$ cat src/rtl/interp_pkg.sv
// Shared types and constants for the interpolator line sequencer: line geometry,
// per-line cycle phase boundaries, pass mode encoding and the sequencer state enum.
package interp_pkg;

    localparam int LINE_LEN = 16;
    localparam int PRE_FILL = 8;
    localparam int TAIL     = 5;
    localparam int RD_LAT   = 1;

    localparam int LINE_CYCLES = PRE_FILL + LINE_LEN + TAIL + RD_LAT;
    localparam int CNT_W       = $clog2(LINE_CYCLES);
    localparam int LINE_W      = $clog2(LINE_LEN);

    typedef logic [CNT_W-1:0]  cycleT;
    typedef logic [LINE_W-1:0] lineT;

    // Phase boundaries within one line, expressed in the counter's own width.
    localparam cycleT STREAM_FIRST = cycleT'(PRE_FILL);
    localparam cycleT TAIL_FIRST   = cycleT'(PRE_FILL + LINE_LEN);
    localparam cycleT DRAIN_FIRST  = cycleT'(PRE_FILL + LINE_LEN + TAIL);
    localparam cycleT T_LAST       = cycleT'(LINE_CYCLES - 1);
    localparam cycleT CAP_FIRST    = cycleT'(PRE_FILL + 5 + RD_LAT);
    localparam cycleT CAP_LAST     = cycleT'(PRE_FILL + 20 + RD_LAT);
    localparam lineT  LINE_LAST    = lineT'(LINE_LEN - 1);

    localparam logic MODE_ROW = 1'b0;
    localparam logic MODE_COL = 1'b1;

    typedef enum logic [2:0] {
        ST_IDLE,
        ST_FILL,
        ST_STREAM,
        ST_TAIL,
        ST_DRAIN
    } seqState;

    // The active phase of a line is a pure function of the cycle counter.
    function automatic seqState phaseOf(input cycleT t);
        if (t < STREAM_FIRST)     return ST_FILL;
        else if (t < TAIL_FIRST)  return ST_STREAM;
        else if (t < DRAIN_FIRST) return ST_TAIL;
        else                      return ST_DRAIN;
    endfunction

endpackage

$ cat src/rtl/interp_addr_gen.sv
// Stride/offset calculator: row mode walks base + line*LINE_LEN + pos, column mode
// walks base + line + pos*LINE_LEN, both wrapping modulo 2^W.
module interp_addr_gen
    import interp_pkg::*;
#(
    parameter int W = 32
) (
    input  logic              mode,
    input  logic [W-1:0]      base,
    input  logic [LINE_W-1:0] line,
    input  logic [LINE_W-1:0] pos,
    output logic [W-1:0]      addr
);

    logic [W-1:0] lineW;
    logic [W-1:0] posW;

    always_comb begin
        lineW = W'(line);
        posW  = W'(pos);
        if (mode == MODE_COL) begin
            addr = base + lineW + posW * W'(LINE_LEN);
        end else begin
            addr = base + lineW * W'(LINE_LEN) + posW;
        end
    end

endmodule

$ cat src/rtl/interp_line_sequencer.sv
// Drives the 8-tap interpolator over a 16x16 tile one edge-padded line at a time.
// Optional pass statistics ports are enabled with the INTERP_SEQ_PERF_EN macro.
module interp_line_sequencer
    import interp_pkg::*;
#(
    parameter int ADDR_W = 32,
    parameter int IDX_W  = 8
) (
    input  logic              clock,
    input  logic              reset_n,
    input  logic              start,
    input  logic              mode,
    input  logic [ADDR_W-1:0] src_base,
    output logic              busy,
    output logic              done,
    output logic              rd_en,
    output logic [ADDR_W-1:0] rd_addr,
    output logic              cap_valid,
    output logic [IDX_W-1:0]  cap_idx,
    output logic [IDX_W-1:0]  line_idx
`ifdef INTERP_SEQ_PERF_EN
    ,
    output logic [31:0]       pass_cycles,
    output logic [15:0]       pass_count
`endif
);

    seqState           state, stateNext;
    cycleT             t, tNext;
    lineT              line, lineNext;
    logic              modeQ, modeNext;
    logic [ADDR_W-1:0] baseQ, baseNext;
    logic              doneNext;

    logic              rdEnNext;
    logic              capNext;
    lineT              kNext;
    lineT              rNext;
    logic [ADDR_W-1:0] addrNext;
    logic [IDX_W-1:0]  idxNext;

    // NOTE: every variable gets a default before the case logic so no path can
    // leave one unassigned and infer a latch.
    always_comb begin
        stateNext = state;
        tNext     = t;
        lineNext  = line;
        modeNext  = modeQ;
        baseNext  = baseQ;
        doneNext  = 1'b0;

        if (state == ST_IDLE) begin
            if (start) begin
                modeNext  = mode;
                baseNext  = src_base;
                lineNext  = '0;
                tNext     = '0;
                stateNext = ST_FILL;
            end
        end else if (t == T_LAST) begin
            tNext = '0;
            if (line == LINE_LAST) begin
                stateNext = ST_IDLE;
                lineNext  = '0;
                doneNext  = 1'b1;
            end else begin
                lineNext  = line + 1'b1;
                stateNext = ST_FILL;
            end
        end else begin
            tNext     = t + 1'b1;
            stateNext = phaseOf(tNext);
        end
    end

    // Outputs are registered, so they are derived from the next-cycle state.
    always_comb begin
        rdEnNext = (stateNext == ST_FILL) || (stateNext == ST_STREAM) || (stateNext == ST_TAIL);
        capNext  = (stateNext != ST_IDLE) && (tNext >= CAP_FIRST) && (tNext <= CAP_LAST);
        rNext    = lineT'(tNext - CAP_FIRST);
        case (stateNext)
            ST_STREAM: kNext = lineT'(tNext - STREAM_FIRST);
            ST_TAIL:   kNext = LINE_LAST;
            default:   kNext = '0;
        endcase
    end

    interp_addr_gen #(.W(ADDR_W)) rdAddrGen (
        .mode (modeNext),
        .base (baseNext),
        .line (lineNext),
        .pos  (kNext),
        .addr (addrNext)
    );

    interp_addr_gen #(.W(IDX_W)) capIdxGen (
        .mode (modeNext),
        .base ({IDX_W{1'b0}}),
        .line (lineNext),
        .pos  (rNext),
        .addr (idxNext)
    );

    // NOTE: sequential state uses non-blocking assignments so every register
    // samples the pre-edge values regardless of statement order.
    always_ff @(posedge clock) begin
        if (!reset_n) begin
            state     <= ST_IDLE;
            t         <= '0;
            line      <= '0;
            modeQ     <= MODE_ROW;
            baseQ     <= '0;
            busy      <= 1'b0;
            done      <= 1'b0;
            rd_en     <= 1'b0;
            rd_addr   <= '0;
            cap_valid <= 1'b0;
            cap_idx   <= '0;
            line_idx  <= '0;
        end else begin
            state     <= stateNext;
            t         <= tNext;
            line      <= lineNext;
            modeQ     <= modeNext;
            baseQ     <= baseNext;
            busy      <= (stateNext != ST_IDLE);
            done      <= doneNext;
            rd_en     <= rdEnNext;
            rd_addr   <= rdEnNext ? addrNext : '0;
            cap_valid <= capNext;
            cap_idx   <= capNext ? idxNext : '0;
            line_idx  <= IDX_W'(lineNext);
        end
    end

`ifdef INTERP_SEQ_PERF_EN
    always_ff @(posedge clock) begin
        if (!reset_n) begin
            pass_cycles <= '0;
            pass_count  <= '0;
        end else begin
            if (state == ST_IDLE && start) begin
                pass_cycles <= '0;
            end else if (state != ST_IDLE) begin
                pass_cycles <= pass_cycles + 32'd1;
            end
            if (doneNext && pass_count != 16'hFFFF) begin
                pass_count <= pass_count + 16'd1;
            end
        end
    end
`endif

endmodule

$ cat config.mk
export PLATFORM = ihp-sg13g2
export DESIGN_NAME = interp_line_sequencer
export DESIGN_NICKNAME = d
export VERILOG_FILES = /design/src/rtl/interp_pkg.sv /design/src/rtl/interp_addr_gen.sv /design/src/rtl/interp_line_sequencer.sv
export SDC_FILE = /design/constraint.sdc
export NUM_CORES = 1
export LEC_CHECK = 0
export BUFFER_PORTS_ARGS = -buffer_cell sg13g2_buf_2
export CAP_MARGIN = 5
export CORE_MARGIN = 20
export CORE_UTILIZATION = 52
export CTS_CLUSTER_DIAMETER = 150
export DETAILED_ROUTE_END_ITERATION = 10
export PLACE_DENSITY = 0.79
export SYNTH_ARGS = -nofsm -noshare
export SYNTH_HDL_FRONTEND = slang
export SYNTH_SLANG_ARGS = --single-unit
$ cat constraint.sdc
create_clock -name clock -period 2.35 [get_ports clock]
set_clock_uncertainty 0.2 [all_clocks]
set_input_delay 0.1175 -clock clock [delete_from_list [all_inputs] [get_ports clock]]
set_output_delay 0.1175 -clock clock [all_outputs]
set_load 0.005 [all_outputs]
==> qor.yml, run 1 <==
clock_tree:
  tritoncts: "done"
  htree_levels: 4
  cts_buffers: 17
  clock_latency_ns: 0.34
  clockRootBuffer: "buf_4"
  clock_sinks: 89
  path_clk_slew_ns: 0.04
  cts_buffer_depth: 2
floorplan:
  rows: 35
  dieWidth_um: 176
  coreArea_mm2: 0.0180
  start_util_pct: 53.7
  die_area_mm2: 0.0311
  taps: 0
  die_h_um: 176
  ioPinCount: 88
yosys:
  yosys.area_share.simple_pct: 25.6
  yosys.area.top_type: "dfrbpq_1"
  synth_comb_area_leader: "simple AND/OR/NAND/NOR gates"
  synthTopCellsByArea: "dfrbpq_1 45%, nor2_1 6.4%, mux2_1 5.8%"
  synth_compound_area_share_pct: 12.6
  synth_mux_area_share_pct: 6.01
  ys_warn_count: 1
  ys_types: 39
  yosys.area.top_type_share_pct: 45.0
  synth-seq-cells: 89
  avgSynthCellArea_um2: 15.9
  synthCells: 609
  synthesis.area_mm2: 0.00969
  synth-xor-area-share_pct: 4.05
  yosysSeqAreaShare_pct: 45.0
final_layout:
  antenna_cells: 0
  layout.cells.non_filler: 994
  syn_to_final_growth_pct: 38.2
  fin_nets: 1025
  post-route-util_pct: 74.2
  n_fill_cell: 784
  drive_gt1_share_pct: 20.2
global_route:
  grt_max_degree: 17
  grt_overflow_total: 0
  grt_pass1_wl_um: 36900
  antenna_found_initial: 0
  grt_pass1_vias: 5570
  grt_util_all_layers_pct: 10.3
setup_path:
  crit_required_ns: 2.34
  start_kind: "register"
  crit_path_max_fanout: 6
  end_kind: "register"
  worstPathArrival_ns: 2.58
  worstSetupPathType: "register to register"
timing:
  fin_crit_sh_pct: 110
  slew_viol_final: 0
  setup_viol: 26
  setup_slack_ns: -0.240
  max_slew_margin_pct: 87.6
  rsz0062_at_grt: "true"
  tightest_slew_ns: 0.311
  fmax_ghz: 0.386
  drv_fanout: 1
  fin_crit_ns: 2.59
  hold_ws_ns: 0.0329
  hold_violations: 0
pwr:
  irDropWorstVdd_uv: 7560
  p_leak_nw: 389
  power_density_mw_per_mm2: 260
flow_run:
  cap_violations: 0
outcome:
  violations: "fanout limit, setup timing"
  status: "complete, but fails checks"
placement:
  dpl.hpwl_um: 17900
  place_congestion: 0.512
  numPortBuffers: 83
  dpl.cell_count: 875
detailed_routing:
  via_per_inst: 5.87
  wl_um: 25000
  drt_first_pass_iters: 7
  vias: 5839
  wl_per_cell_um: 25.2
  dr.first_iter.drc_count: 433
  drc: 0
  final_antenna_net_count: 0
hold_path:
  min_path_type: "input pin to register"
==> final timing paths <==
kind	from	endpoint	slack, ns	depth (start not counted)
setup reg to reg	state[1]$_SDFF_PN0_	rd_addr[25]$_SDFF_PN0_	-0.24	15
hold reg to reg	baseQ[27]$_SDFF_PN0_	baseQ[27]$_SDFF_PN0_	0.15	2
hold / removal	src_base[15]	baseQ[15]$_SDFF_PN0_	0.03	4
setup / recovery	state[1]$_SDFF_PN0_	rd_addr[25]$_SDFF_PN0_	-0.24	15
==> flip-flops by register name (all words and copies together) (netlist names), 3 cells and up <==
signal,count
state,3
baseQ,32
rd_addr,32
cap_idx,8
t,5
line,4
==> worst max-delay path: stages, from the launching register on <==
cell and delay [ns]:
dfrbpq_2 0.20, buf_1 0.08, nor4_2 0.20, buf_2 0.16, a221oi_1 0.12, a221oi_1 0.19, a22oi_1 0.18, a21oi_2 0.13
nor4_2 0.06, or4_1 0.21, buf_2 0.11, buf_8 0.08, a21oi_2 0.10, buf_2 0.11, nand4_1 0.14, a221oi_1 0.17
==> area by class of cell <==
class	count	area [µm²]	share of cell area (%)
multi-input combinational	449	4850	36.2
sequential	89	4370	32.7
timing repair buffer	321	2960	22.1
tie	93	675	5.04
clock buffer	17	392	2.93
inverter	18	98.0	0.732
clock inverter	7	38.1	0.285
==> cells in the mapped netlist, drive strengths merged <==
cell,n
inv,18
nor3,18
xnor2,22
nor4,8
and3,8
mux2,32
nand3,19
or4,6
a21oi,49
tielo,1
or2,2
a221oi,19
a22oi,5
a21o,17
tiehi,1
nand4,13
nand2b,12
or3,4
nor2,86
nand3b,1
and2,46
and4,3
dfrbpq,89
o21ai,22
buf,51
xor2,5
nand2,46
nor2b,6
==> per-stage QoR <==
step | total power [W] | TNS (ns) | area [µm²] | setup slack [ns]
2_1_floorplan | 0.00238 | 0 | 10400 | 0.00790
3_3_place_gp | 0.00249 | -0.830 | 11700 | -0.0821
3_5_place_dp | 0.00250 | -3.07 | 11700 | -0.213
4_1_cts | 0.00346 | -0.438 | 13100 | -0.0512
5_1_grt | 0.00359 | -7.04 | 13400 | -0.380
6_report | 0.00348 | -3.88 | 13400 | -0.240
==> metal layers <==
layer / routed length, µm / global-route usage (%)
Metal3: 10200 / 15.4
Metal5: 59 / 0
Metal2: 12400 / 26.1
Metal4: 2330 / 1.19
==> cells in the final DEF, fill, tap and decap left out, types with 7 or more instances in the layout <==
cell and count:
dfrbpq_1 81, a221oi_1 19, dfrbpq_2 8, and2_1 44, nand2_1 44, nand4_1 13, xnor2_1 22, buf_2 113
nand3_1 19, nand2b_1 11, a21o_1 15, a21oi_1 29, nor3_1 11, dlygate4sd3_1 33, inv_1 25, a21oi_2 20
tiehi 89, buf_8 22, buf_1 165, mux2_1 28, nor2_1 80, o21ai_1 22, nor3_2 7
==> logic make-up (layout without fill, tap and decap cells) <==
group           count (synthesis)  in the layout
compound gates                112            112
flops                          89             89
buf+inv                        69            363
xor+xnor                       27             27
mux                            32             32
simple gates                  278            278
other cells                     2             93
==> timing repair <==
action	CTS	global route
hold buffers	33	0
hold endpoints to repair	58	0
setup buffers	39	24
gates resized for setup	36	40
endpoints found under the setup margin	25	29
pin swaps	23	26
==> power breakdown <==
group	internal, W	switching [W]	total (W)
clock	0.000522	0.000396	0.000919
sequential	0.00213	0.0000160	0.00214
combinational	0.000193	0.000227	0.000420
Power figures use the tool's default switching activity.
==> run 2, diff against run 1 <==
--- a/config.mk
+++ b/config.mk
@@ -8,10 +8,10 @@
 export BUFFER_PORTS_ARGS = -buffer_cell sg13g2_buf_2
 export CAP_MARGIN = 5
 export CORE_MARGIN = 20
-export CORE_UTILIZATION = 52
+export CORE_UTILIZATION = 53
 export CTS_CLUSTER_DIAMETER = 150
 export DETAILED_ROUTE_END_ITERATION = 10
-export PLACE_DENSITY = 0.79
+export PLACE_DENSITY = 0.77
 export SYNTH_ARGS = -nofsm -noshare
 export SYNTH_HDL_FRONTEND = slang
 export SYNTH_SLANG_ARGS = --single-unit
==> constraint.sdc (replaced) <==
create_clock -name clock -period 3.08 [get_ports clock]
set_clock_uncertainty 0.2 [all_clocks]
set_input_delay 0.154 -clock clock [delete_from_list [all_inputs] [get_ports clock]]
set_output_delay 0.154 -clock clock [all_outputs]
set_load 0.005 [all_outputs]
==> qor.yml, run 2 (same netlist as run 1, synthesis figures left out) <==
outcome:
  status: "complete, but fails checks"
  violations: "fanout limit"
clock_tree:
  tritoncts: "done"
  htree_levels: 4
  ctsResizeCount: 0
  clock_latency_ns: 0.34
  clockRootBuffer: "buf_4"
  cts_buffer_depth: 2
  clock_sinks: 89
  cts_buffers: 17
  path_clk_slew_ns: 0.04
detailed_routing:
  wl_per_cell_um: 25.0
  via_per_inst: 5.92
  drt_first_pass_iters: 4
  vias: 4946
  wl_um: 20900
  final_antenna_net_count: 0
  drc: 0
  dr.first_iter.drc_count: 320
  wl_metal2_um: 10500
  route.metal3.wl_um: 9210
  dr_wl_metal4_um: 1130
final_layout:
  antenna_cells: 0
  post-route-util_pct: 66.5
  syn_to_final_growth_pct: 22.5
  final_cell_mix: "89 x dfrbpq_1, 89 x tiehi, 85 x nor2_1"
  reg_top3: "baseQ x32, rd_addr x32, cap_idx x8"
  fin_nets: 867
  drive_gt1_share_pct: 14.0
global_route:
  grt.busiest_layer: "Metal2"
  grt_pass1_vias: 4974
  metal2_usage_pct: 23.4
  grt_pass1_wl_um: 32900
  antenna_found_initial: 0
  grt_max_degree: 17
  grt_use_metal4_pct: 0.384
  grt_overflow_total: 0
  grtUsagemetal3_pct: 14.4
  grt_util_all_layers_pct: 9.26
placement:
  dpl.hpwl_um: 16500
  numPortBuffers: 83
  place_congestion: 0.503
  place_ws_ns: 0.257
floorplan:
  coreArea_mm2: 0.0178
  dieWidth_um: 175
  ioPinCount: 88
  taps: 0
  start_util_pct: 54.3
  die_h_um: 175
  die_area_mm2: 0.0307
  rows: 35
pwr:
  p_seq_share_pct: 62.9
  irDropWorstVdd_uv: 5080
  intPower_w: 0.00214
  p_switching_w: 0.000461
  power_density_mw_per_mm2: 219
  p_leak_nw: 440
  power_frac_comb_pct: 10.2
  p_sw_share_pct: 17.7
  share_clk_of_total_power_pct: 26.9
timing:
  tightest_slew_ns: 0.355
  fmax_ghz: 0.352
  slew_viol_final: 0
  rsz0062_at_grt: "false"
  hold_ws_ns: 0.0255
  finalSetupTns_ns: 0
  fin_crit_ns: 2.84
  hold_violations: 0
  max_slew_margin_pct: 85.8
  drv_fanout: 1
  setup_viol: 0
  fin_crit_sh_pct: 92.3
  setup_slack_ns: 0.238
setup_path:
  crit_slowest_cell: "mux2_1"
  worstSetupPathType: "register to register"
  start_kind: "register"
  crit_family: "simple AND/OR/NAND/NOR gates"
  critPathMaxStageDelay_ns: 0.29
  crit_buf_inv: 3
  end_kind: "register"
  worstPathArrival_ns: 2.86
  crit_top_cell: "buf_1"
  crit_path_max_fanout: 8
  crit_required_ns: 3.09
  critical_path.cell_chain: "or3_1 -> nor2_2 -> buf_1 -> mux2_1 -> or2_1 -> a221oi_1 -> o21ai_1 -> a22oi_1 -> nand2b_1 -> buf_1 -> buf_1 -> a21o_1 -> xor2_1 -> nor2_1"
flow_run:
  cap_violations: 0
hold_path:
  min_path_type: "input pin to register"
## run 2: cell types whose count changed in the layout (fill, tap and decap cells not counted), sizes merged
cell,before,now
buf,305,148
dlygate4sd3,33,32
## run 2: final timing paths
kind	end	startpoint	cells past startpoint	slack (ns)
max	rd_addr[27]$_SDFF_PN0_	state[1]$_SDFF_PN0_	14	0.24
min	modeQ$_SDFF_PN0_	mode	3	0.03
max reg2reg	rd_addr[27]$_SDFF_PN0_	state[1]$_SDFF_PN0_	14	0.24
min reg2reg	baseQ[27]$_SDFF_PN0_	baseQ[27]$_SDFF_PN0_	2	0.14
## run 2: worst min-delay path, stage by stage
cell and delay (ns):
buf_2 0.07, a21oi_1 0.19, nor2_1 0.07
## run 2: what timing repair did
item	CTS	global route
setup buffers	0	3
hold endpoints to repair	50	2
hold buffers	30	2
setup endpoints to repair	0	2
## run 2: area by class of cell
cell class	instances	area [µm²]
clock buffers	17	392
clock inverters	7	38.1
fillers	901	5980
inverters	18	98.0
multi-input cells	449	4670
flip-flops and latches	89	4360
tie cells	93	675
repair buffers	163	1630
## run 2: power groups by stage
| stage | Combinational [W] | Sequential [W] | Clock, W |
|---|---|---|---|
| 2_1_floorplan | 0.000163 | 0.00165 | 0 |
| 3_3_place_gp | 0.000228 | 0.00165 | 0 |
| 3_5_place_dp | 0.000234 | 0.00165 | 0 |
| 4_1_cts | 0.000259 | 0.00163 | 0.000714 |
| 5_1_grt | 0.000291 | 0.00164 | 0.000762 |
| 6_report | 0.000265 | 0.00164 | 0.000699 |
## run 2: per-stage QoR
step,cell area [µm²],std cells,power [W]
4_1_cts,11800,831,0.00261
3_3_place_gp,10900,777,0.00188
5_1_grt,11900,836,0.00269
2_1_floorplan,10300,700,0.00181
3_5_place_dp,10900,777,0.00189
6_report,11900,836,0.00260
## run 2: per-layer routing
| layer | up-vias | share of wire [%] |
|---|---|---|
| Metal2 | 2231 | 50 |
| Metal4 | 4 | 5.4 |
| Metal3 | 201 | 44 |
| Metal5 | - | 0.17 |
| Metal1 | 2510 | - |
==> run 3, diff against run 2 <==
==> constraint.sdc (replaced) <==
create_clock -name clock -period 3.08 [get_ports clock]
set_clock_uncertainty 0.2 [all_clocks]
set_input_delay 0.308 -clock clock [delete_from_list [all_inputs] [get_ports clock]]
set_output_delay 0.308 -clock clock [all_outputs]
set_load 0.005 [all_outputs]
==> qor.yml, run 3 (same netlist as run 1, synthesis figures left out) <==
hold_path:
  min_path_type: "input pin to register"
floorplan:
  die_area_mm2: 0.0307
  die_h_um: 175
  ioPinCount: 88
  start_util_pct: 54.3
  rows: 35
  coreArea_mm2: 0.0178
  dieWidth_um: 175
  taps: 0
pwr:
  p_leak_nw: 454
  total_power_w: 0.00258
  irDropWorstVdd_uv: 2150
  power_density_mw_per_mm2: 226
detailed_routing:
  via_per_inst: 5.93
  dr.first_iter.drc_count: 295
  dr_wl_metal4_um: 1090
  vias: 4820
  wl_per_cell_um: 25.3
  final_antenna_net_count: 0
  drc: 0
  drt_first_pass_iters: 5
  wl_um: 20600
  route.metal3.wl_um: 8990
  wl_metal2_um: 10400
timing:
  finalSetupTns_ns: 0
  fin_crit_sh_pct: 94.4
  drv_fanout: 1
  setup_viol: 0
  rsz0062_at_grt: "false"
  slew_viol_final: 0
  setup_slack_ns: 0.171
  fmax_ghz: 0.344
  max_slew_margin_pct: 83.0
  hold_violations: 0
  tightest_slew_ns: 0.428
  fin_crit_ns: 2.91
placement:
  place_ws_ns: 0.178
  placed_cell_area_mm2: 0.0110
  place_congestion: 0.511
  dpl.hpwl_um: 16500
  numPortBuffers: 83
final_layout:
  post-route-util_pct: 64.2
  reg_top3: "baseQ x32, rd_addr x32, cap_idx x8"
  final_area_mm2: 0.0115
  final_cell_mix: "89 x dfrbpq_1, 89 x tiehi, 85 x nor2_1, 85 x buf_2, 51 x buf_1"
  antenna_cells: 0
  drive_gt1_share_pct: 14.6
  syn_to_final_growth_pct: 18.2
  fin_nets: 844
clock_tree:
  cts_buffer_depth: 2
  htree_levels: 4
  clock_sinks: 89
  tritoncts: "done"
  cts_buffers: 17
  hold_buffers: 3
  path_clk_slew_ns: 0.04
  clockRootBuffer: "buf_4"
  cts_setup_buffers: 0
  clock_latency_ns: 0.34
  ctsResizeCount: 0
flow_run:
  cap_violations: 0
setup_path:
  crit_top_cell: "buf_1"
  end_kind: "register"
  critPathMaxStageDelay_ns: 0.29
  crit_path_max_fanout: 7
  critical_path.cell_chain: "or3_1 -> nor2_2 -> buf_1 -> mux2_1 -> or2_1 -> a221oi_1 -> o21ai_1 -> a22oi_1 -> nand2b_1 -> buf_1 -> buf_1 -> a21oi_2 -> and3_1 -> nor3_1"
  start_kind: "register"
  crit_slowest_cell: "mux2_1"
  worstSetupPathType: "register to register"
  worstPathArrival_ns: 2.91
  crit_required_ns: 3.08
global_route:
  antenna_found_initial: 0
  grt_util_all_layers_pct: 9.22
  grt_overflow_total: 0
  grt_pass1_wl_um: 32600
  grt_max_degree: 17
  grt_pass1_vias: 4791
outcome:
  status: "complete, but fails checks"
  violations: "fanout limit"
==> run 3: cell types whose count changed in the layout (fill, tap and decap cells not counted) <==
cell | before | now
buf_1 | 47 | 51
buf_2 | 84 | 85
dlygate4sd3_1 | 32 | 3
buf_8 | 16 | 17
==> run 3: metal layers <==
metal	GRT usage (%)	vias to the layer above	share of wire, %
Metal3	14.1	187	44
Metal1	-	2467	-
Metal4	0.118	10	5.3
Metal2	23.8	2156	51
Metal5	0	-	0.39
==> run 3: worst paths after layout <==
| kind | startpoint | cells after the start | to | slack, ns |
|---|---|---|---|---|
| worst max-delay path | state[1]$_SDFF_PN0_ | 14 | rd_addr[26]$_SDFF_PN0_ | 0.17 |
| worst max register to register | state[1]$_SDFF_PN0_ | 14 | rd_addr[26]$_SDFF_PN0_ | 0.17 |
| worst min-delay path | src_base[26] | 3 | baseQ[26]$_SDFF_PN0_ | 0.03 |
| worst min register to register | baseQ[14]$_SDFF_PN0_ | 2 | baseQ[14]$_SDFF_PN0_ | 0.14 |
==> run 3: worst max-delay path, delay by kind of cell, from the launching register on <==
kind                   cells  cell delay [ns]
AOI/OAI and AO/OA          4             0.62
buffers and inverters      3             0.52
DFF                        1             0.24
muxes                      1             0.29
and+or+nand+nor            6             0.89
==> run 3: per-stage QoR <==
stage                     hold slack, ns  cells
after floorplan                    0.106    700
after global placement             0.126    786
after detailed placement           0.135    786
after CTS                        0.00800    813
after global routing              0.0352    813
final                             0.0349    813
==> run 3: area by class of cell <==
cell class / instances / area, µm²
clock buffer: 17 / 392
clock inverter: 7 / 38.1
fill: 938 / 6390
inverter: 18 / 98.0
multi-input combinational: 449 / 4670
sequential: 89 / 4360
tie: 93 / 675
timing repair buffer: 140 / 1210
==> run 3: where the power goes <==
part | total, W | switching (W) | internal [W]
Sequential | 0.00164 | 0.0000128 | 0.00162
Combinational | 0.000243 | 0.000144 | 0.0000988
Clock | 0.000706 | 0.000307 | 0.000399
